## config.mk

```make
export PLATFORM = asap7
export DESIGN_NAME = key_bounce_gen
export DESIGN_NICKNAME = d
export VERILOG_FILES = /design/src/rtl/key_bounce_gen.sv
export SDC_FILE = /design/constraint.sdc
export NUM_CORES = 1
export LEC_CHECK = 0
export ABC_AREA = 1
export BUFFER_PORTS_ARGS = -buffer_cell BUFx4_ASAP7_75t_R
export CAP_MARGIN = 10
export CORE_UTILIZATION = 45
export CORNER = BC
export DETAILED_ROUTE_END_ITERATION = 6
export PLACE_DENSITY = 0.65
export SYNTH_ARGS = -nofsm -noshare
export SYNTH_HDL_FRONTEND = slang
export SYNTH_SLANG_ARGS = --single-unit
```

## constraint.sdc

```tcl
# times in ps, capacitances in fF
create_clock -name clk -period 420 [get_ports clk]
set_input_delay 42 -clock clk [delete_from_list [all_inputs] [get_ports clk]]
set_output_delay 42 -clock clk [all_outputs]
set_load 5 [all_outputs]
```

## src/rtl/key_bounce_gen.sv

```systemverilog
// Mechanical key waveform generator: drives an active-low tap line through
// falling bounce, clean hold, rising bounce and release, timed by a tick enable.
module key_bounce_gen #(
  parameter int unsigned TICK_DIV     = 50_000,
  parameter int unsigned BOUNCE_TICKS = 8,
  parameter int unsigned GLITCH_W     = 2,
  parameter logic [15:0] LFSR_SEED    = 16'hACE1
) (
  input  logic        clk,
  input  logic        rstn,
  input  logic        cmd_valid,
  output logic        cmd_ready,
  input  logic [15:0] cmd_hold,
  input  logic        cmd_bounce,
  output logic        tap,
  output logic        busy,
  output logic        done
);

  localparam int PRE_W = (TICK_DIV > 1) ? $clog2(TICK_DIV) : 1;
  localparam int PH_W  = $clog2(BOUNCE_TICKS + 1);
  localparam int IV_W  = GLITCH_W + 1;
  localparam logic [15:0]      SEED     = (LFSR_SEED == 16'h0000) ? 16'h0001 : LFSR_SEED;
  localparam logic [PRE_W-1:0] PRE_LAST = PRE_W'(TICK_DIV - 1);
  localparam logic [PH_W-1:0]  PH_LAST  = PH_W'(BOUNCE_TICKS);

  typedef enum logic [2:0] {IDLE, FALL_B, HOLD, RISE_B, DONE} state_t;

  state_t            state_q, state_d;
  logic [PRE_W-1:0]  presc_q, presc_d;
  logic [15:0]       lfsr_q, lfsr_d;
  logic [PH_W-1:0]   phase_q, phase_d;
  logic [15:0]       hold_cnt_q, hold_cnt_d;
  logic [IV_W-1:0]   ivl_q, ivl_d;
  logic [15:0]       hold_r_q, hold_r_d;
  logic              bounce_r_q, bounce_r_d;
  logic              tap_q, tap_d;

  logic              tick;
  logic              accept;
  logic              lfsr_fb;
  logic [IV_W-1:0]   ivl_load;
  logic [IV_W-1:0]   ivl_dec;
  logic [PH_W-1:0]   phase_inc;
  logic [15:0]       hold_inc;

  assign tick      = (presc_q == PRE_LAST);
  assign cmd_ready = (state_q == IDLE);
  assign accept    = cmd_valid & cmd_ready;
  assign busy      = (state_q != IDLE);
  assign done      = (state_q == DONE);
  assign tap       = tap_q;

  // x^16+x^14+x^13+x^11+1, shifting left with feedback into bit 0
  assign lfsr_fb   = lfsr_q[15] ^ lfsr_q[13] ^ lfsr_q[12] ^ lfsr_q[10];
  assign ivl_load  = IV_W'(lfsr_q[GLITCH_W-1:0]) + IV_W'(1);
  assign ivl_dec   = ivl_q - IV_W'(1);
  assign phase_inc = phase_q + PH_W'(1);
  assign hold_inc  = hold_cnt_q + 16'd1;

  always_comb begin
    state_d    = state_q;
    tap_d      = tap_q;
    phase_d    = phase_q;
    ivl_d      = ivl_q;
    hold_cnt_d = hold_cnt_q;
    hold_r_d   = hold_r_q;
    bounce_r_d = bounce_r_q;
    lfsr_d     = tick ? {lfsr_q[14:0], lfsr_fb} : lfsr_q;

    case (state_q)
      IDLE: begin
        tap_d = 1'b1;
        if (accept) begin
          hold_r_d   = (cmd_hold == 16'd0) ? 16'd1 : cmd_hold;
          bounce_r_d = cmd_bounce;
          tap_d      = 1'b0;
          hold_cnt_d = '0;
          phase_d    = '0;
          ivl_d      = ivl_load;
          state_d    = cmd_bounce ? FALL_B : HOLD;
        end
      end
      FALL_B, RISE_B: begin
        if (tick) begin
          phase_d = phase_inc;
          ivl_d   = ivl_dec;
          // Phase end wins over a toggle falling due on the same tick
          if (phase_inc == PH_LAST) begin
            tap_d      = (state_q == RISE_B);
            hold_cnt_d = '0;
            state_d    = (state_q == FALL_B) ? HOLD : DONE;
          end else if (ivl_dec == '0) begin
            tap_d = ~tap_q;
            ivl_d = ivl_load;
          end
        end
      end
      HOLD: begin
        tap_d = 1'b0;
        if (tick) begin
          hold_cnt_d = hold_inc;
          if (hold_inc == hold_r_q) begin
            tap_d   = 1'b1;
            phase_d = '0;
            ivl_d   = ivl_load;
            state_d = bounce_r_q ? RISE_B : DONE;
          end
        end
      end
      DONE: begin
        tap_d   = 1'b1;
        state_d = IDLE;
      end
      default: begin
        tap_d   = 1'b1;
        state_d = IDLE;
      end
    endcase

    // Restarting the prescaler on every transition keeps phases tick-aligned
    if ((state_d != state_q) || tick) presc_d = '0;
    else                              presc_d = presc_q + PRE_W'(1);
  end

  always_ff @(posedge clk or negedge rstn) begin
    if (!rstn) begin
      state_q    <= IDLE;
      presc_q    <= '0;
      lfsr_q     <= SEED;
      phase_q    <= '0;
      hold_cnt_q <= '0;
      ivl_q      <= '0;
      hold_r_q   <= '0;
      bounce_r_q <= 1'b0;
      tap_q      <= 1'b1;
    end else begin
      state_q    <= state_d;
      presc_q    <= presc_d;
      lfsr_q     <= lfsr_d;
      phase_q    <= phase_d;
      hold_cnt_q <= hold_cnt_d;
      ivl_q      <= ivl_d;
      hold_r_q   <= hold_r_d;
      bounce_r_q <= bounce_r_d;
      tap_q      <= tap_d;
    end
  end

endmodule

```

# Yosys cells after proc, flatten, opt, wreduce, memory -nomap -nowiden
# Index checks and enable logic that the tools add are counted.
totals:
  ff_bits: 76
  in_bits: 20
  out_inout_bits: 4
  elab_cells: 79
op_classes:
  addsub: 5
  eq_ne: 14
  n_mux: 35
  n_bitwise: 5
  reduce_logical: 11
ops:
  columns: ["operator", "count"]
  rows:
  - ["16-bit two-way mux", 6]
  - ["16-bit one-hot mux with 3 select lines", 1]
  - ["3-bit two-way mux", 13]
  - ["16-bit by 1-bit adder with 16-bit output, second input constant", 2]
  - ["3-bit one-hot mux with 3 select lines", 2]
  - ["16-bit equality test", 1]
  - ["16-bit equality test, second input constant", 1]
  - ["16-bit zero test", 1]
  - ["4-bit two-way mux", 4]
  - ["4-bit one-hot mux with 3 select lines", 1]
  - ["5-bit AND reduction", 2]
  - ["2-bit != test, second input constant", 4]
  - ["3-bit by 2-bit equality test with 1-bit output, second input constant", 2]
  - ["3-bit zero test", 2]
  - ["1-bit two-way mux", 6]
  - ["3-bit nonzero test", 2]
  - ["4-bit by 1-bit adder with 4-bit output, second input constant", 1]
  - ["4-bit equality test, second input constant", 1]
  - ["2-bit AND reduction", 2]
  - ["2-bit by 1-bit adder with 3-bit output, second input constant", 1]
  - ["3-bit by 1-bit equality test with 1-bit output, second input constant", 1]
  - ["3-bit equality test, second input constant", 1]
  - ["3-bit != test", 1]
  - ["3-bit != test, second input constant", 1]
  - ["other kinds (9)", 11]

# Logic depth before layout (Yosys ltp)
# Gate-level depths: netlist (run 1).
logic_depth:
  word_depth: 8
  mapped_depth: 18

# Least setup slack after synthesis (run 1)
# Ideal clock, no wire load.
synth_path:
  kind: "reg2reg"
  startpoint: "reg hold_cnt_q[2]"
  endpoint: "reg presc_q[10]"
  setup_ps: 14.8
  t_arrival_ps: 316.3
  required_time_ps: 405.2
  slack_ps: 88.8
  stages_incl_launch_ff: 18
  period_less_slack_ps: 331.2
  path_cell_list: "DFFASRHQNx1 > NOR2x1 > NAND2x2 > NOR2x2 > INVx2 > NAND2x1 > XOR2x2 > NOR2x1 > NAND2x2 > NOR2x2 > NAND2x2 > NOR2x2 > NAND2x2 > OAI21x1 > AOI21x1 > OAI21x1 > BUFx12f > NOR2x2"
synth_between:
  elab_chain_len: 8
synth_lines:
  columns: ["item", "line_no", "source"]
  rows:
  - ["from (decl)", "33", "logic [15:0] hold_cnt_q, hold_cnt_d;"]
  - ["from (signal assigned)", "142", "hold_cnt_q <= hold_cnt_d;"]
  - ["16-bit by 1-bit adder with 16-bit output", "59", "assign hold_inc = hold_cnt_q + 16'd1;"]
  - ["16-bit equality test", "103", "if (hold_inc == hold_r_q) begin"]
  - ["3-bit two-way mux", "103", null]
  - ["3-bit two-way mux", "101", "if (tick) begin"]
  - ["3-bit one-hot mux with 3 select lines", "71", "case (state_q)"]
  - ["via state_d[1]", "29", "state_t state_q, state_d;"]
  - ["3-bit != test", "122", "if ((state_d != state_q) || tick) presc_d = '0;"]
  - ["1-bit logical OR", "122", null]
  - ["16-bit two-way mux", "122", null]
  - ["via presc_d[10]", "30", "logic [PRE_W-1:0] presc_q, presc_d;"]
  - ["to (signal assigned)", "139", "presc_q <= presc_d;"]
  - ["to (decl)", "30", null]
# The timed path passes the listed nets, and every way through them passes these cells.
# A chain may end at the register's enable or synchronous reset.

# Worst setup path in the final report (run 1)
layout_path:
  startpoint: "reg hold_cnt_q[1]"
  endpoint: "reg presc_q[6]"
# Same word-level chain as after synthesis.

==> results.yml, run 1 <==
outcome:
  status: "finished clean"
clocking:
  clock-sinks: 76
  h-tree-depth: 3
  cts_resized: 0
  root_buffer: "BUFx4"
  cts_buffers: 9
  hold_buffers: 0
  cts_tree: "done"
  clk_pin_slew_worst_paths_ps: 17
  cts_setup_buffers: 0
  clk_latency_ps: 48
  cts.path.max_buffers: 2
finish:
  diodes: 0
  layout-drive-gt1-share_pct: 18.1
  fin_nets: 646
  finalNonFillerCells: 723
  n_fill_cell: 834
  register_area_um2: 28.8
  multi_input_area_um2: 38.2
  syn2layout_area_growth_pct: 12.4
die:
  die_x_um: 14.6
  core_area_um2: 156
  rows: 46
  io_pins: 24
  die_h_um: 14.6
  die_area_um2: 215
  start_util_pct: 46.1
timing:
  fin_skew_ps: 2.90
  hold_violations: 0
  finalSetupViolCount: 0
  layout_setup_ws_ps: 49.4
  drv_slew: 0
  fmaxAchievable_ghz: 2.70
  layout_worst_path_cycle_share_pct: 88.2
  grt_setup_unrepaired: "no"
  slew_headroom_pct: 45.8
  fin_tns_setup_ps: 0
  period_needed_ps: 371
  tightestPinTransition_ps: 174
synth:
  ys_seq_elements: 76
  synth_area_um2: 72.0
  yosysWarnings: 1
  synthDistinctLibCells: 29
  synthArstFlopShare_pct: 100
  ys_seq_area_share_pct: 40.0
  synth.avg_cell_area_um2: 0.137
  syn-instance-count: 527
  ys.flop_type: "DFFASRHQNx1"
critical_path:
  endpoint_kind: "flop"
  cp_max_fo: 16
  critPathTopFamily: "simple AND/OR/NAND/NOR gates"
  crit_type: "reg2reg"
  cp_slowest_cell: "DFFASRHQNx1"
  start_kind: "flop"
  path_cells: "NOR2x2 -> NAND2x2 -> NOR2x2 -> INVx2 -> NAND2x1 -> XOR2x2 -> NOR2x1 -> NAND2x2 -> NOR2x2 -> NAND2x2 -> NOR2x2 -> NAND2x2 -> OAI21x1 -> AOI21x1 -> OAI21x1 -> BUFx3 -> NOR2x2"
  cp.arrival_ps: 404
  cp.required_ps: 453
  crit_top_cell: "NOR2x2"
  max_stage_delay_ps: 66
  worstPathBufferInverterCount: 2
detailed_routing:
  vias_per_cell: 6.51
  totalWireLength_mm: 1.25
  firstDrtPassIters: 2
  post_drt_wl_per_cell_um: 1.73
  drtIter0Drc: 64
  ant_nets: 0
  drc: 0
  vias: 4706
hold_path:
  hold_class: "in2reg"
job:
  drv_cap: 0
pwr:
  p_leak_nw: 41.7
  power.density_nw_per_um2: 4400
  peakVddDrop_v: 0.00160
placed_design:
  io_buffers: 23
  dp.cells: 707
  gp_congestion: 0.555
  hpwl_um: 954
  post-place-ws_ps: 55.1
grt:
  grt_max_degree: 77
  track_usage_pct: 7.54
  grt_pass1_wl_mm: 2.07
  overflow: 0
  first_global_vias: 4410
-- worst min-delay path, delay by kind of cell --
family          cells  cell delay, ps
compound gates      1               7
simple gates        1               8
buf+inv             1              16
-- final cells by class --
type                    instances  area share [%]
multi-input cells             354            47.2
flip-flops and latches         76            35.6
inverters                      82            4.45
tie cells                      76            4.11
repair buffers                 27            3.33
well taps                      92            3.32
clock buffers                  15            1.93
clock inverters                 1          0.0901
-- layout by cell type, fill, tap and decap left out, drive strengths merged --
master,synthesis,layout
AND3,21,21
AND2,10,10
TIEHI,1,76
OA21,7,7
OR4,3,3
NAND3,8,8
AO22,6,6
AO21,49,49
BUF,14,42
NOR3,12,12
AOI21,18,18
AOI211,1,1
OR5,5,5
XNOR2,6,6
AOI22,2,2
NAND2,49,49
OAI21,20,20
INV,82,83
AND4,4,4
NOR2,103,103
AO32,10,10
XOR2,20,20
DFFASRHQN,76,76
-- metal layers --
metal	vias up	part of all wire, %	GRT usage (%)	routed length [um]
M7	-	0	0	0
M6	0	0	0	0
M5	0	2.7	2.13	34
M4	34	6.1	2.07	76
M3	179	53	16.1	662
M2	2672	38	16.3	477
M1	1821	-	-	-
-- state kept, by name, indices dropped and copies added (netlist names) --
name	cells
bounce_r_q	1
phase_q	4
hold_r_q	16
hold_cnt_q	16
state_q	3
lfsr_q	16
presc_q	16
tap	1
ivl_q	3
-- logic make-up after synthesis --
family	Yosys count	share of synthesized area [%]
and+or+nand+nor	215	30.8
AOI/OAI and AO/OA	113	16.5
buffers and inverters	96	6.89
DFF	76	40.0
xor gates and xnor gates	26	5.79
other	1	0.0608
-- metrics by stage --
step | util (%) | area (um2) | hold WS (ps) | total power, mW
global route | 51.8 | 80.9 | 9.71 | 0.368
CTS | 51.8 | 80.9 | 11.1 | 0.359
detailed placement | 50.7 | 79.3 | 41.0 | 0.184
global placement | 50.7 | 79.3 | 41.1 | 0.183
floorplan | - | 75.3 | 16.2 | 0.170
finish | 51.8 | 80.9 | 12.5 | 0.356
-- worst paths after layout --
check | start | endpoint | slack, ps | cells after the start
min | cmd_hold[0] | hold_r_q[0] | 12 | 3
max in group asynchronous | rstn | tap | 323 | 1
min in group asynchronous | rstn | hold_cnt_q[3] | 17 | 1
max reg2reg | hold_cnt_q[1] | presc_q[6] | 49 | 17
min reg2reg | hold_r_q[0] | hold_r_q[0] | 41 | 1
max | hold_cnt_q[1] | presc_q[6] | 49 | 17
-- cell usage after synthesis, drive strengths merged, types with 6 or more instances --
library cell,count,area [um2]
AO22,6,0.787
AND3,21,1.84
NOR3,12,1.92
NAND3,8,1.28
AND2,10,0.933
OAI21,20,2.33
XOR2,20,3.21
AOI21,18,2.10
XNOR2,6,0.962
NOR2,103,10.0
OA21,7,0.714
BUF,14,1.36
AO21,49,4.29
AO32,10,1.17
NAND2,49,4.87
DFFASRHQN,76,28.8
INV,82,3.60
-- where the power goes --
part,total [mW],internal [mW],switching [mW]
Sequential,0.159,0.159,0
Combinational,0.0203,0.00567,0.0146
Clock,0.177,0.0856,0.0913
Power figures use the tool's default switching activity.
==> run 2, diff against run 1 <==
--- a/config.mk
+++ b/config.mk
@@ -8,10 +8,11 @@
 export ABC_AREA = 1
 export BUFFER_PORTS_ARGS = -buffer_cell BUFx4_ASAP7_75t_R
 export CAP_MARGIN = 10
-export CORE_UTILIZATION = 45
+export CORE_UTILIZATION = 60
 export CORNER = BC
 export DETAILED_ROUTE_END_ITERATION = 6
-export PLACE_DENSITY = 0.65
+export HOLD_SLACK_MARGIN = 15.0
+export PLACE_DENSITY = 0.81
 export SYNTH_ARGS = -nofsm -noshare
 export SYNTH_HDL_FRONTEND = slang
 export SYNTH_SLANG_ARGS = --single-unit
==> run 2 against run 1 <==
Effect of this change:
- global-route usage is 2.1 points higher
- first-iteration DRC count is 140% higher
- worst setup slack worse by 9.4 ps
- register-to-register slack worse by 9 ps
- sequential share of layout area is 0.064 points lower
- fmax is 2.5% lower
- hold slack worse by 2.1 ps
- critical path type unchanged
- largest cell class unchanged
- largest power group unchanged
==> results.yml, run 2 (synthesis gave the netlist of run 1 again) <==
finish:
  layout_commonest_cell: "NOR2x1"
  diodes: 0
  fin_area_um2: 81.1
  syn2layout_area_growth_pct: 12.6
  fin_util_pct: 68.8
  layout-drive-gt1-share_pct: 18.7
  fin_nets: 651
  mostFrequentLayoutCells: "86 x NOR2x1, 81 x INVx1, 76 x DFFASRHQNx1, 76 x TIEHIx1, 49 x AO21x1"
grt:
  grt_use_m2_pct: 21.0
  grt_use_m4_pct: 1.99
  first_global_vias: 4531
  grt-busiest-layer: "M3"
  grt_pass1_wl_mm: 2.10
  grt_use_m3_pct: 21.1
  overflow: 0
  track_usage_pct: 9.65
  grt_max_degree: 77
timing:
  slew_headroom_pct: 39.6
  layout_worst_path_cycle_share_pct: 90.5
  period_needed_ps: 380
  fin_skew_ps: 3.35
  fin_tns_setup_ps: 0
  drv_slew: 0
  grt_setup_unrepaired: "no"
  holdWs_ps: 10.4
  tightestPinTransition_ps: 193
  finalSetupViolCount: 0
  fmaxAchievable_ghz: 2.63
  hold_violations: 0
  layout_setup_ws_ps: 40.0
detailed_routing:
  totalWireLength_mm: 1.23
  vias: 4712
  ant_nets: 0
  vias_per_cell: 6.58
  firstDrtPassIters: 3
  post_drt_wl_per_cell_um: 1.72
  drtIter0Drc: 151
  drc: 0
critical_path:
  rrSetupSlack_ps: 40
  reg2reg_to: "presc_q[9]"
  startpoint: "hold_cnt_q[1]"
  cp.required_ps: 454
  cp_slowest_cell: "DFFASRHQNx1"
  rr_worst_depth: 17
  cp.arrival_ps: 414
  rr_startpoint: "hold_cnt_q[1]"
  cp-endpoint: "presc_q[9]"
  path_cells: "NOR2x2 -> NAND2x2 -> NOR2x2 -> INVx2 -> NAND2x1 -> XOR2x2 -> NOR2x1 -> NAND2x2 -> NOR2x2 -> NAND2x2 -> NOR2x2 -> NAND2x2 -> OAI21x1 -> AOI21x1 -> OAI21x1 -> BUFx6f -> NOR2x2"
  cp_max_fo: 9
  crit_type: "reg2reg"
  start_kind: "flop"
  endpoint_kind: "flop"
  max_stage_delay_ps: 66
  crit_top_cell: "NOR2x2"
pwr:
  power.density_nw_per_um2: 4490
  peakVddDrop_v: 0.00229
  p_leak_nw: 42.2
clocking:
  cts_tree: "done"
  cts_resized: 0
  h-tree-depth: 3
  root_buffer: "BUFx4"
  cts_buffers: 9
  cts_setup_buffers: 0
  clock-sinks: 76
  hold_buffers: 5
  cts.path.max_buffers: 2
  clk_latency_ps: 48
  clk_pin_slew_worst_paths_ps: 19
die:
  die_area_um2: 168
  io_pins: 24
  rows: 40
  die_h_um: 13.0
  die_x_um: 13.0
  core_area_um2: 118
  start_util_pct: 61.1
hold_path:
  hold_class: "in2async"
placed_design:
  post-place-ws_ps: 47.1
  io_buffers: 23
  placed_area_um2: 79.0
  gp_congestion: 0.559
  hpwl_um: 954
job:
  drv_cap: 0
outcome:
  status: "finished clean"
-- run 2: layout make-up --
cell class / count / area [um2]
multi-input cells: 354 / 38.2
fillers: 621 / 36.7
flip-flops and latches: 76 / 28.8
inverters: 82 / 3.60
tie cells: 76 / 3.32
repair buffers: 32 / 3.12
well taps: 80 / 2.33
clock buffers: 13 / 1.47
clock inverters: 3 / 0.233
-- run 2: layer usage --
metal / part of all wire (%) / wire length (um)
M2: 34 / 424
M3: 55 / 678
M4: 7.5 / 93
M5: 2.9 / 36
M6: 0 / 0
M7: 0 / 0
-- run 2: worst min path at each step --
stage	start	end	slack, ps	cells after the start
after floorplan	rstn	lfsr_q[0]	16	0
after global placement	hold_r_q[0]	hold_r_q[0]	41	1
after detailed placement	hold_r_q[0]	hold_r_q[0]	41	1
after CTS	cmd_hold[2]	hold_r_q[0]	16	3
after global routing	cmd_hold[2]	hold_r_q[0]	16	3
final	rstn	hold_cnt_q[3]	10	1
-- run 2: critical path, delay by kind of cell (launching register included) --
kind,cells,cell delay [ps]
xor gates and xnor gates,1,26
and+or+nand+nor,11,170
DFF,1,66
buffers and inverters,2,42
AOI/OAI and AO/OA,3,53
-- run 2: power breakdown --
part           switching [mW]  internal, mW  total [mW]
logic                  0.0148       0.00644      0.0213
registers                   0         0.158       0.158
clock network          0.0963        0.0877       0.184
-- run 2: per-stage QoR --
stage / total power [mW] / instances
2_1_floorplan: 0.170 / 602
3_3_place_gp: 0.183 / 695
3_5_place_dp: 0.183 / 695
4_1_cts: 0.365 / 716
5_1_grt: 0.375 / 716
6_report: 0.364 / 716
==> run 3, diff against run 2 <==
--- a/config.mk
+++ b/config.mk
@@ -12,7 +12,7 @@
 export CORNER = BC
 export DETAILED_ROUTE_END_ITERATION = 6
 export HOLD_SLACK_MARGIN = 15.0
-export PLACE_DENSITY = 0.81
+export PLACE_DENSITY = 0.86
 export SYNTH_ARGS = -nofsm -noshare
 export SYNTH_HDL_FRONTEND = slang
 export SYNTH_SLANG_ARGS = --single-unit
==> run 3 against run 2 <==
Effect of this change:
- clock power grew 3%
- die area unchanged
- non-clock buffer count rose by 1
- sequential power about the same
- power up 1.5%
- sequential share of layout area is essentially flat
- via count increased by 0.85%
- count of clock-buffer cells in the layout is the same
- worst setup slack improved by 0.45 ps
- fmax up 0.12%
- largest power group unchanged
==> results.yml, run 3 (synthesis gave the netlist of run 1 again) <==
detailed_routing:
  drc: 0
  vias_per_cell: 6.63
  firstDrtPassIters: 5
  ant_nets: 0
  drtIter0Drc: 101
  totalWireLength_mm: 1.21
  post_drt_wl_per_cell_um: 1.68
  vias: 4752
critical_path:
  startpoint: "hold_cnt_q[0]"
  reg2reg_to: "presc_q[15]"
  path_cells: "NOR2x2 -> NAND2x2 -> NOR2x2 -> INVx2 -> NAND2x1 -> XOR2x2 -> NOR2x1 -> NAND2x2 -> NOR2x2 -> NAND2x2 -> NOR2x2 -> NAND2x2 -> OAI21x1 -> AOI21x1 -> OAI21x1 -> BUFx3 -> NOR2x1"
  crit_type: "reg2reg"
  cp-endpoint: "presc_q[15]"
  rrSetupSlack_ps: 40
  endpoint_kind: "flop"
  max_stage_delay_ps: 72
  cp.arrival_ps: 412
  cp_max_fo: 16
  rr_startpoint: "hold_cnt_q[0]"
  cp_slowest_cell: "DFFASRHQNx1"
  start_kind: "flop"
  cp.required_ps: 453
  rr_worst_depth: 17
grt:
  grt_max_degree: 77
  grt_pass1_wl_mm: 2.04
  track_usage_pct: 9.26
  overflow: 0
  first_global_vias: 4560
finish:
  layout_commonest_cell: "NOR2x1"
  n_fill_cell: 600
  layout-drive-gt1-share_pct: 18.8
  fin_nets: 652
  syn2layout_area_growth_pct: 12.7
  multi_input_area_um2: 38.2
  register_area_um2: 28.8
  diodes: 0
  finalNonFillerCells: 717
  fin_area_um2: 81.1
  mostFrequentLayoutCells: "86 x NOR2x1, 81 x INVx1, 76 x DFFASRHQNx1, 76 x TIEHIx1, 49 x AO21x1"
pwr:
  p_leak_nw: 42.1
  seqPwrFrac_pct: 42.9
  p_int_mw: 0.258
  switchingPower_mw: 0.111
  peakVddDrop_v: 0.00239
  power.density_nw_per_um2: 4550
  pwr-share-clk_pct: 51.2
  sw_frac_of_total_pct: 30.1
  fin_total_pwr_mw: 0.369
  p_comb_share_pct: 5.8
timing:
  period_needed_ps: 380
  layout_worst_path_cycle_share_pct: 90.4
  finalSetupViolCount: 0
  slew_headroom_pct: 43.2
  grt_setup_unrepaired: "no"
  fin_tns_setup_ps: 0
  fin_skew_ps: 4.03
  tightestPinTransition_ps: 182
  fmaxAchievable_ghz: 2.63
  drv_slew: 0
  hold_violations: 0
clocking:
  cts.path.max_buffers: 2
  cts_setup_buffers: 0
  cts_tree: "done"
  cts_buffers: 9
  clk_pin_slew_worst_paths_ps: 19
  clock-sinks: 76
  h-tree-depth: 3
  clk_latency_ps: 48
  root_buffer: "BUFx4"
placed_design:
  dp.cells: 694
  gp_congestion: 0.579
  hpwl_um: 918
  placed_area_um2: 78.8
  io_buffers: 23
die:
  die_h_um: 13.0
  die_x_um: 13.0
  io_pins: 24
  core_area_um2: 118
  die_area_um2: 168
  rows: 40
  start_util_pct: 61.1
hold_path:
  hold_class: "in2reg"
job:
  drv_cap: 0
outcome:
  status: "finished clean"
## run 3: cell type report
cell class	instances	area share [%]
Sequential cell	76	35.5
Clock inverter	3	0.270
Tie cell	76	4.10
Multi-Input combinational cell	354	47.1
Tap cell	80	2.88
Inverter	82	4.44
Clock buffer	13	1.89
Timing Repair Buffer	33	3.85
## run 3: worst min path at each step
| stage | to | cells after the start | start |
|---|---|---|---|
| 5_1_grt | hold_r_q[0] | 3 | cmd_hold[15] |
| 3_5_place_dp | hold_r_q[0] | 1 | hold_r_q[0] |
| 3_3_place_gp | hold_r_q[0] | 1 | hold_r_q[0] |
| 4_1_cts | hold_r_q[0] | 3 | cmd_hold[2] |
| 2_1_floorplan | lfsr_q[0] | 0 | rstn |
| 6_report | hold_r_q[0] | 3 | cmd_hold[15] |
## run 3: what timing repair did
action,4_1_cts,5_1_grt
hold buffers,5,2
resized for setup,0,0
endpoints found under the setup margin,0,0
hold endpoints to repair,5,2
## run 3: worst max-delay path: cells and delay by family, from the launching register on
family | cells | cell delay [ps]
AND/OR/NAND/NOR | 11 | 177
flip-flops | 1 | 72
XOR/XNOR | 1 | 26
AO/OA/AOI/OAI | 3 | 32
buffers and inverters | 2 | 46
## run 3: per-layer routing
metal | up-vias | global-route usage [%] | wire, um | part of all wire (%)
M1 | 1833 | - | - | -
M2 | 2673 | 20.0 | 424 | 35
M3 | 217 | 20.8 | 668 | 55
M4 | 29 | 2.01 | 87 | 7.2
M5 | 0 | 2.08 | 25 | 2.1
M6 | 0 | 0 | 0 | 0
M7 | - | 0 | 0 | 0
## run 3: power by group through the flow
stage	registers [mW]	clock network, mW	logic, mW
floorplan	0.163	0	0.00700
global placement	0.163	0	0.0198
detailed placement	0.163	0	0.0199
CTS	0.159	0.191	0.0209
global route	0.158	0.199	0.0230
finish	0.159	0.189	0.0216
## run 3: per-stage QoR
step | worst slack, ps | hold WS (ps) | utilization [%]
floorplan | 88.8 | 16.2 | -
global placement | 55.6 | 41.4 | 66.9
detailed placement | 48.0 | 41.2 | 66.9
CTS | 43.4 | 15.6 | 68.7
global route | 27.2 | 16.8 | 68.8
finish | 40.5 | 17.6 | 68.8
